==> src/rtl/mips_mc_control.sv <==
// Multicycle MIPS main control FSM: fetch/decode/execute/memory/writeback sequencing.
// Optional illegal-opcode trap state enabled by defining MIPS_ILLEGAL_OP_TRAP_EN.
module mips_mc_control #(
    parameter int OPCODE_W = 6,
    parameter int STATE_W  = 4
) (
    input  logic                clk,
    input  logic                rst,
    input  logic [OPCODE_W-1:0] opcode,
    input  logic                mem_ready,
    output logic                pc_write,
    output logic                pc_write_cond,
    output logic                iord,
    output logic                mem_read,
    output logic                mem_write,
    output logic                ir_write,
    output logic                mem_to_reg,
    output logic                reg_dst,
    output logic                reg_write,
    output logic                alu_src_a,
    output logic [1:0]          alu_src_b,
    output logic [1:0]          alu_op,
    output logic [1:0]          pc_source,
    output logic                illegal_op,
    output logic [STATE_W-1:0]  state
);

    localparam logic [STATE_W-1:0] S_RESET    = STATE_W'(0);
    localparam logic [STATE_W-1:0] S_FETCH    = STATE_W'(1);
    localparam logic [STATE_W-1:0] S_DECODE   = STATE_W'(2);
    localparam logic [STATE_W-1:0] S_MEM_ADDR = STATE_W'(3);
    localparam logic [STATE_W-1:0] S_MEM_RD   = STATE_W'(4);
    localparam logic [STATE_W-1:0] S_MEM_WB   = STATE_W'(5);
    localparam logic [STATE_W-1:0] S_MEM_WR   = STATE_W'(6);
    localparam logic [STATE_W-1:0] S_R_EXEC   = STATE_W'(7);
    localparam logic [STATE_W-1:0] S_R_WB     = STATE_W'(8);
    localparam logic [STATE_W-1:0] S_BRANCH   = STATE_W'(9);
    localparam logic [STATE_W-1:0] S_JUMP     = STATE_W'(10);
    localparam logic [STATE_W-1:0] S_I_EXEC   = STATE_W'(11);
    localparam logic [STATE_W-1:0] S_I_WB     = STATE_W'(12);
`ifdef MIPS_ILLEGAL_OP_TRAP_EN
    localparam logic [STATE_W-1:0] S_TRAP     = STATE_W'(13);
`endif

    localparam logic [OPCODE_W-1:0] OP_R    = OPCODE_W'(6'b000000);
    localparam logic [OPCODE_W-1:0] OP_LW   = OPCODE_W'(6'b100011);
    localparam logic [OPCODE_W-1:0] OP_SW   = OPCODE_W'(6'b101011);
    localparam logic [OPCODE_W-1:0] OP_BEQ  = OPCODE_W'(6'b000100);
    localparam logic [OPCODE_W-1:0] OP_J    = OPCODE_W'(6'b000010);
    localparam logic [OPCODE_W-1:0] OP_ADDI = OPCODE_W'(6'b001000);

    typedef struct packed {
        logic       pc_write;
        logic       pc_write_cond;
        logic       iord;
        logic       mem_read;
        logic       mem_write;
        logic       ir_write;
        logic       mem_to_reg;
        logic       reg_dst;
        logic       reg_write;
        logic       alu_src_a;
        logic [1:0] alu_src_b;
        logic [1:0] alu_op;
        logic [1:0] pc_source;
    } ctrl_t;

    logic [STATE_W-1:0] state_q;
    logic [STATE_W-1:0] state_d;
    ctrl_t              ctrl;

    // NOTE: sequential state uses non-blocking assignments so every flop samples pre-edge values.
    always_ff @(posedge clk) begin
        if (rst) begin
            state_q <= S_RESET;
        end else begin
            state_q <= state_d;
        end
    end

    always_comb begin
        state_d = S_FETCH;
        case (state_q)
            S_RESET:  state_d = S_FETCH;
            S_FETCH:  state_d = mem_ready ? S_DECODE : S_FETCH;
            S_DECODE: begin
                if (opcode == OP_LW || opcode == OP_SW) begin
                    state_d = S_MEM_ADDR;
                end else if (opcode == OP_R) begin
                    state_d = S_R_EXEC;
                end else if (opcode == OP_BEQ) begin
                    state_d = S_BRANCH;
                end else if (opcode == OP_J) begin
                    state_d = S_JUMP;
                end else if (opcode == OP_ADDI) begin
                    state_d = S_I_EXEC;
                end else begin
`ifdef MIPS_ILLEGAL_OP_TRAP_EN
                    state_d = S_TRAP;
`else
                    state_d = S_FETCH;
`endif
                end
            end
            // IR still holds the opcode decoded last cycle, so it selects load vs store here.
            S_MEM_ADDR: state_d = (opcode == OP_SW) ? S_MEM_WR : S_MEM_RD;
            S_MEM_RD:   state_d = mem_ready ? S_MEM_WB : S_MEM_RD;
            S_MEM_WB:   state_d = S_FETCH;
            S_MEM_WR:   state_d = mem_ready ? S_FETCH : S_MEM_WR;
            S_R_EXEC:   state_d = S_R_WB;
            S_R_WB:     state_d = S_FETCH;
            S_BRANCH:   state_d = S_FETCH;
            S_JUMP:     state_d = S_FETCH;
            S_I_EXEC:   state_d = S_I_WB;
            S_I_WB:     state_d = S_FETCH;
`ifdef MIPS_ILLEGAL_OP_TRAP_EN
            S_TRAP:     state_d = S_TRAP;
`endif
            default:    state_d = S_FETCH;
        endcase
    end

    // NOTE: clearing the whole bundle before the case keeps every output assigned on every path, so no latches.
    always_comb begin
        ctrl = '0;
        case (state_q)
            S_FETCH: begin
                ctrl.mem_read  = 1'b1;
                ctrl.alu_src_b = 2'b01;
                ctrl.ir_write  = mem_ready;
                ctrl.pc_write  = mem_ready;
            end
            S_DECODE: begin
                ctrl.alu_src_b = 2'b11;
            end
            S_MEM_ADDR: begin
                ctrl.alu_src_a = 1'b1;
                ctrl.alu_src_b = 2'b10;
            end
            S_MEM_RD: begin
                ctrl.mem_read = 1'b1;
                ctrl.iord     = 1'b1;
            end
            S_MEM_WB: begin
                ctrl.reg_write  = 1'b1;
                ctrl.mem_to_reg = 1'b1;
            end
            S_MEM_WR: begin
                ctrl.mem_write = 1'b1;
                ctrl.iord      = 1'b1;
            end
            S_R_EXEC: begin
                ctrl.alu_src_a = 1'b1;
                ctrl.alu_op    = 2'b10;
            end
            S_R_WB: begin
                ctrl.reg_write = 1'b1;
                ctrl.reg_dst   = 1'b1;
            end
            S_BRANCH: begin
                ctrl.alu_src_a     = 1'b1;
                ctrl.alu_op        = 2'b01;
                ctrl.pc_write_cond = 1'b1;
                ctrl.pc_source     = 2'b01;
            end
            S_JUMP: begin
                ctrl.pc_write  = 1'b1;
                ctrl.pc_source = 2'b10;
            end
            S_I_EXEC: begin
                ctrl.alu_src_a = 1'b1;
                ctrl.alu_src_b = 2'b10;
            end
            S_I_WB: begin
                ctrl.reg_write = 1'b1;
            end
            default: ctrl = '0;
        endcase
    end

    assign pc_write      = ctrl.pc_write;
    assign pc_write_cond = ctrl.pc_write_cond;
    assign iord          = ctrl.iord;
    assign mem_read      = ctrl.mem_read;
    assign mem_write     = ctrl.mem_write;
    assign ir_write      = ctrl.ir_write;
    assign mem_to_reg    = ctrl.mem_to_reg;
    assign reg_dst       = ctrl.reg_dst;
    assign reg_write     = ctrl.reg_write;
    assign alu_src_a     = ctrl.alu_src_a;
    assign alu_src_b     = ctrl.alu_src_b;
    assign alu_op        = ctrl.alu_op;
    assign pc_source     = ctrl.pc_source;
    assign state         = state_q;

`ifdef MIPS_ILLEGAL_OP_TRAP_EN
    assign illegal_op = (state_q == S_TRAP);
`else
    assign illegal_op = 1'b0;
`endif

    a_mem_excl: assert property (@(posedge clk) !(mem_read && mem_write));
    a_pc_excl:  assert property (@(posedge clk) !(pc_write && pc_write_cond));

endmodule

==> config.mk <==
export PLATFORM = ihp-sg13g2
export DESIGN_NAME = mips_mc_control
export DESIGN_NICKNAME = d
export VERILOG_FILES = /design/src/rtl/mips_mc_control.sv
export SDC_FILE = /design/constraint.sdc
export NUM_CORES = 1
export LEC_CHECK = 0
export ABC_AREA = 0
export BUFFER_PORTS_ARGS = -buffer_cell sg13g2_buf_4
export CORE_AREA = 18 18 81 84
export DETAILED_ROUTE_END_ITERATION = 8
export DIE_AREA = 0 0 99 102
export HOLD_SLACK_MARGIN = 0.05
export PLACE_DENSITY_LB_ADDON = 0.1
export SLEW_MARGIN = 20
export SYNTH_ARGS = -nofsm -noshare
export SYNTH_HDL_FRONTEND = slang
export SYNTH_SLANG_ARGS = --single-unit
==> constraint.sdc <==
create_clock -name clk -period 1.8 [get_ports clk]
set_input_delay 0.09 -clock clk [delete_from_list [all_inputs] [get_ports clk]]
set_output_delay 0.09 -clock clk [all_outputs]
set_load 0.02 [all_outputs]
==> impl_metrics.env, run 1 <==
export IMPL_antenna_found_initial=0
export IMPL_num_rows=17
export IMPL_crit_path_cell_trace="buf_1 -> nor2b_1 -> nor2_1 -> nor2_1 -> buf_4"
export IMPL_die_x_um=99
export IMPL_overflow=0
export IMPL_max_freq_mhz=897
export IMPL_syn_area_um2=936
export IMPL_ys_warn_count=1
export IMPL_diodes=0
export IMPL_grt_pass1_wl_um=4350
export IMPL_fillers=284
export IMPL_postRouteAntennaNets=0
export IMPL_grt_max_degree=9
export IMPL_drive_above_1_share_pct=28.9
export IMPL_cp_depth=5
export IMPL_start_util_pct=23.3
export IMPL_max_cap_viol_count=0
export IMPL_fin_worst_hold_slack_ns=0.0908
export IMPL_grt_pass1_vias=659
export IMPL_nets=125
export IMPL_multi_input_area_um2=622
export IMPL_finalClockSkew_ns=0.00402
export IMPL_yosysMostFrequentCell="nor2_1"
export IMPL_fin_crit_sh_pct=61.9
export IMPL_clockBufferDepth=2
export IMPL_setup_viol=0
export IMPL_final_setup_tns_ns=0
export IMPL_drv_fanout=0
export IMPL_nWellTaps=0
export IMPL_wire_per_inst_um=23.9
export IMPL_avgSynthCellArea_um2=11.3
export IMPL_post_cts_resized=0
export IMPL_post_cts_setup_buffers=0
export IMPL_startpoint="state[0]"
export IMPL_cts_tree="built"
export IMPL_regToRegStartpoint="state[3]"
export IMPL_grtUsageTotal_pct=3.88
export IMPL_insertion_delay_ns=0.14
export IMPL_avgViaCountPerCell=5.60
export IMPL_wirelength_um=2720
export IMPL_dieArea_um2=10100
export IMPL_endpoint="mem_read"
export IMPL_ys_types=27
export IMPL_crit_type="reg2out"
export IMPL_cts_max_level=1
export IMPL_critical_path_slowest_cell="dfrbpq_1"
export IMPL_worst_ep_required_time_ns=1.71
export IMPL_cellPowerDensity_nw_per_um2=188
export IMPL_clock_sinks=4
export IMPL_r2r_end="state[2]"
export IMPL_peakVddDrop_v=0.00124
export IMPL_boundaryPins=30
export IMPL_hold_viol_final=0
export IMPL_synth_top_area_share_pct=20.9
export IMPL_cts_hold_buf=0
export IMPL_gp_congestion=0.506
export IMPL_areaGrowthSynthToFinish_pct=42.6
export IMPL_synth_commonest_cells="nor2_1 (20), o21ai_1 (7), nand2_1 (6), nand2b_1 (6), a21oi_1 (5)"
export IMPL_dp_hpwl_um=2290
export IMPL_io_buffers=28
export IMPL_synth_sequential_area_ratio_pct=20.9
export IMPL_p_leak_nw=173
export IMPL_synthCells=83
export IMPL_crit_path_frequent_cell="nor2_1"
export IMPL_clock_tree_root_cell="buf_2"
export IMPL_drc=0
export IMPL_worstPathArrival_ns=1.02
export IMPL_dr_pass1_iters=3
export IMPL_drv_slew=0
export IMPL_critPathTopFamily="simple AND/OR/NAND/NOR gates"
export IMPL_rsz0062_at_grt="false"
export IMPL_reg2reg_slack_ns=0.70
export IMPL_die_y_um=102
export IMPL_relSlewSlack_pct=92.2
export IMPL_cts_buffers=3
export IMPL_slowest_delay_ns=0.23
export IMPL_min_path_type="in2reg"
export IMPL_r2r_cells=5
export IMPL_yosys_area_top_type="dfrbpq_1"
export IMPL_period_needed_ns=1.11
export IMPL_crit_path_start_kind="register"
export IMPL_synth_seq_cells=4
export IMPL_cts_reportedPaths_clkPinSlew_ns=0.03
export IMPL_path_buf_inv=2
export IMPL_vias=638
export IMPL_largest_reg_flops=4
export IMPL_worstPathMaxFanout=7
export IMPL_worst_slew_pin_slew_ns=0.196
export IMPL_cp_end_kind="output port"
export IMPL_synth_ff_type="dfrbpq_1"
export IMPL_status="finished, final reports clean"
export IMPL_seqCellArea_um2=196
export IMPL_coreArea_um2=4010
export IMPL_synthTopCellsByArea="dfrbpq_1 (21%), nor2_1 (16%), o21ai_1 (6.8%)"
export IMPL_drtIter0Drc=37
## worst min-delay path by stage
stage / slack, ns / from / end / depth (start not counted)
after floorplan: 0.15 / rst / state[1] / 1
after global placement: 0.24 / rst / state[0] / 2
after detailed placement: 0.24 / rst / state[0] / 2
after CTS: 0.09 / rst / state[0] / 2
after global routing: 0.08 / rst / state[0] / 2
final: 0.09 / rst / state[0] / 2
## layout make-up
type / count / area share [%]
multi-input combinational: 67 / 46.6
timing repair buffer: 32 / 32.6
clock buffer: 3 / 2.04
tie: 5 / 2.72
inverter: 3 / 1.36
sequential: 4 / 14.7
## worst reg2reg max path, stage by stage (launching register included)
cell      delay, ns
dfrbpq_1       0.26
inv_2          0.13
nand2_1        0.16
a21o_1         0.14
mux2_1         0.12
a221oi_1       0.14
## layer usage
metal   wire, µm  GRT usage [%]  share of wire, %  vias to the layer above
Metal3      1290           6.24                47                        4
Metal2      1430           9.59                52                      296
Metal4        10              0              0.37                        0
Metal5         0              0                 0                        -
Metal1         -              -                 -                      338
## report_power, final
part | switching, W | internal, W | total [W]
combinational | 0.0000357 | 0.0000331 | 0.0000689
clock | 0.0000234 | 0.0000325 | 0.0000560
sequential | 0.00000266 | 0.000123 | 0.000126
## logic make-up (layout without fill, tap and decap cells)
| family | count (synthesis) | after routing | share of synthesized area [%] |
|---|---|---|---|
| xor+xnor | 2 | 2 | 3.10 |
| other cells | 2 | 5 | 1.55 |
| buf+inv | 10 | 38 | 11.0 |
| compound gates | 17 | 17 | 18.6 |
| flops | 4 | 4 | 20.9 |
| simple gates | 47 | 47 | 42.8 |
| mux | 1 | 1 | 1.94 |
## cells in the final DEF (no fill, tap or decap), types with 3 or more instances in the layout
master | netlist | final
buf_1 | 4 | 4
nor2_1 | 20 | 20
buf_2 | 1 | 3
tiehi | 1 | 4
o21ai_1 | 7 | 7
nor4_1 | 3 | 3
a21oi_1 | 5 | 5
dfrbpq_1 | 4 | 4
nor2b_1 | 3 | 3
nand2_1 | 6 | 6
nand2b_1 | 6 | 6
buf_4 | 0 | 28
## through the flow
step	instance area, µm²	worst slack (ns)	util (%)	std cells	power, W
floorplan	958	0.752	-	86	0.000167
global placement	1310	0.669	32.6	111	0.000198
detailed placement	1310	0.716	32.6	111	0.000196
CTS	1340	0.672	33.3	114	0.000252
global route	1340	0.564	33.3	114	0.000264
finish	1340	0.686	33.3	114	0.000251
(Power assumes the default switching activity.)
==> run 2: changes to the inputs <==
clock period = 1.1 ns   (was 1.8 ns; I/O delays follow)
==> impl_metrics.env, run 2 (synthesized netlist as in run 1, its figures left out) <==
export IMPL_cts_reportedPaths_clkPinSlew_ns=0.04
export IMPL_areaGrowthSynthToFinish_pct=49.0
export IMPL_final_setup_tns_ns=0
export IMPL_nWellTaps=0
export IMPL_dieArea_um2=10100
export IMPL_cts_max_level=1
export IMPL_relSlewSlack_pct=90.7
export IMPL_clockBufferDepth=2
export IMPL_holdPathEnd="state[3]"
export IMPL_vias=638
export IMPL_overflow=0
export IMPL_peakVddDrop_v=0.00182
export IMPL_drv_fanout=0
export IMPL_cts_buffers=3
export IMPL_drv_slew=0
export IMPL_period_needed_ns=0.999
export IMPL_wire_per_inst_um=22.9
export IMPL_fillers=284
export IMPL_finalClockSkew_ns=0.00994
export IMPL_nets=130
export IMPL_die_y_um=102
export IMPL_min_path_type="in2reg"
export IMPL_drc=0
export IMPL_diodes=0
export IMPL_mostFrequentLayoutCells="buf_4 (28), nor2_1 (20), o21ai_1 (7)"
export IMPL_grtUsageTotal_pct=3.93
export IMPL_seqCellArea_um2=200
export IMPL_io_buffers=28
export IMPL_clock_sinks=4
export IMPL_r2r_end="state[2]"
export IMPL_antenna_found_initial=0
export IMPL_hold_viol_final=0
export IMPL_multi_input_area_um2=626
export IMPL_cts_tree="built"
export IMPL_worst_slew_pin_slew_ns=0.232
export IMPL_dr_pass1_iters=4
export IMPL_rsz0062_at_grt="false"
export IMPL_max_cap_viol_count=0
export IMPL_postRouteAntennaNets=0
export IMPL_worstPathMaxFanout=8
export IMPL_critPathTopFamily="compound AO/OA/AOI/OAI gates"
export IMPL_clock_tree_root_cell="buf_2"
export IMPL_worstPathArrival_ns=1.01
export IMPL_die_x_um=99
export IMPL_grt_pass1_wl_um=4280
export IMPL_cellPowerDensity_nw_per_um2=305
export IMPL_insertion_delay_ns=0.15
export IMPL_crit_path_start_kind="register"
export IMPL_hp_start="opcode[4]"
export IMPL_grt_pass1_vias=643
export IMPL_cp_end_kind="register"
export IMPL_slowest_delay_ns=0.24
export IMPL_whs_path_depth=4
export IMPL_dp_hpwl_um=2340
export IMPL_fin_worst_hold_slack_ns=0.150
export IMPL_drtIter0Drc=76
export IMPL_grt_max_degree=9
export IMPL_final_common_cell="buf_4"
export IMPL_max_freq_mhz=1000
export IMPL_reg2reg_slack_ns=0.10
export IMPL_coreArea_um2=4010
export IMPL_largest_reg_flops=4
export IMPL_boundaryPins=30
export IMPL_crit_path_cell_trace="inv_2 -> nand2_1 -> a21o_1 -> mux2_1 -> a221oi_1"
export IMPL_fin_crit_sh_pct=90.8
export IMPL_status="finished, final reports clean"
export IMPL_wirelength_um=2730
export IMPL_p_leak_nw=170
export IMPL_critical_path_slowest_cell="dfrbpq_1"
export IMPL_path_buf_inv=1
export IMPL_regToRegStartpoint="state[3]"
export IMPL_drive_above_1_share_pct=33.6
export IMPL_setup_viol=0
export IMPL_worst_ep_required_time_ns=1.11
export IMPL_gp_congestion=0.520
export IMPL_avgViaCountPerCell=5.36
export IMPL_num_rows=17
export IMPL_r2r_cells=5
export IMPL_start_util_pct=23.3
export IMPL_crit_type="reg2reg"
[run 2: routing by layer]
metal   vias up  track usage, %  routed length (µm)
Metal1      351               -                   -
Metal2      276            10.3                1420
Metal3       11            5.83                1250
Metal4        0               0                  62
Metal5        -               0                   0
[run 2: power breakdown]
part / switching (W) / internal, W
clock: 0.0000445 / 0.0000534
sequential: 0.00000506 / 0.000203
combinational: 0.0000594 / 0.0000605
[run 2: through the flow]
step	worst slack, ns	instance area, µm²	cells	util [%]	total power, W
floorplan	0.0868	958	86	-	0.000273
global placement	0.0932	1340	115	33.4	0.000327
detailed placement	0.105	1340	115	33.4	0.000325
CTS	0.0230	1380	119	34.5	0.000429
global route	0.00575	1400	119	34.8	0.000450
finish	0.101	1400	119	34.8	0.000426
[run 2: worst max path at each step]
stage	startpoint	to	slack [ns]	cells past startpoint
final	state[3]	state[2]	0.10	5
after global routing	state[0]	pc_write	0.006	7
after CTS	state[1]	pc_write	0.02	7
after detailed placement	state[3]	state[2]	0.10	5
after global placement	state[3]	state[2]	0.09	5
after floorplan	state[0]	alu_op[0]	0.09	5
[run 2: tightest hold or removal path, delay by kind of cell]
family        cells  cell delay [ns]
buf+inv           1             0.07
simple gates      3             0.13
[run 2: timing repair]
action,in CTS,in global routing
setup buffers,0,0
hold endpoints to repair,1,0
endpoints found under the setup margin,0,5
resized for setup,0,6
hold buffers,1,0
[run 2: layout make-up]
type | instances | area share [%]
Clock buffer | 3 | 1.95
Inverter | 3 | 1.43
Multi-Input combinational cell | 67 | 44.9
Sequential cell | 4 | 14.3
Tie cell | 5 | 2.60
Timing Repair Buffer | 37 | 34.9
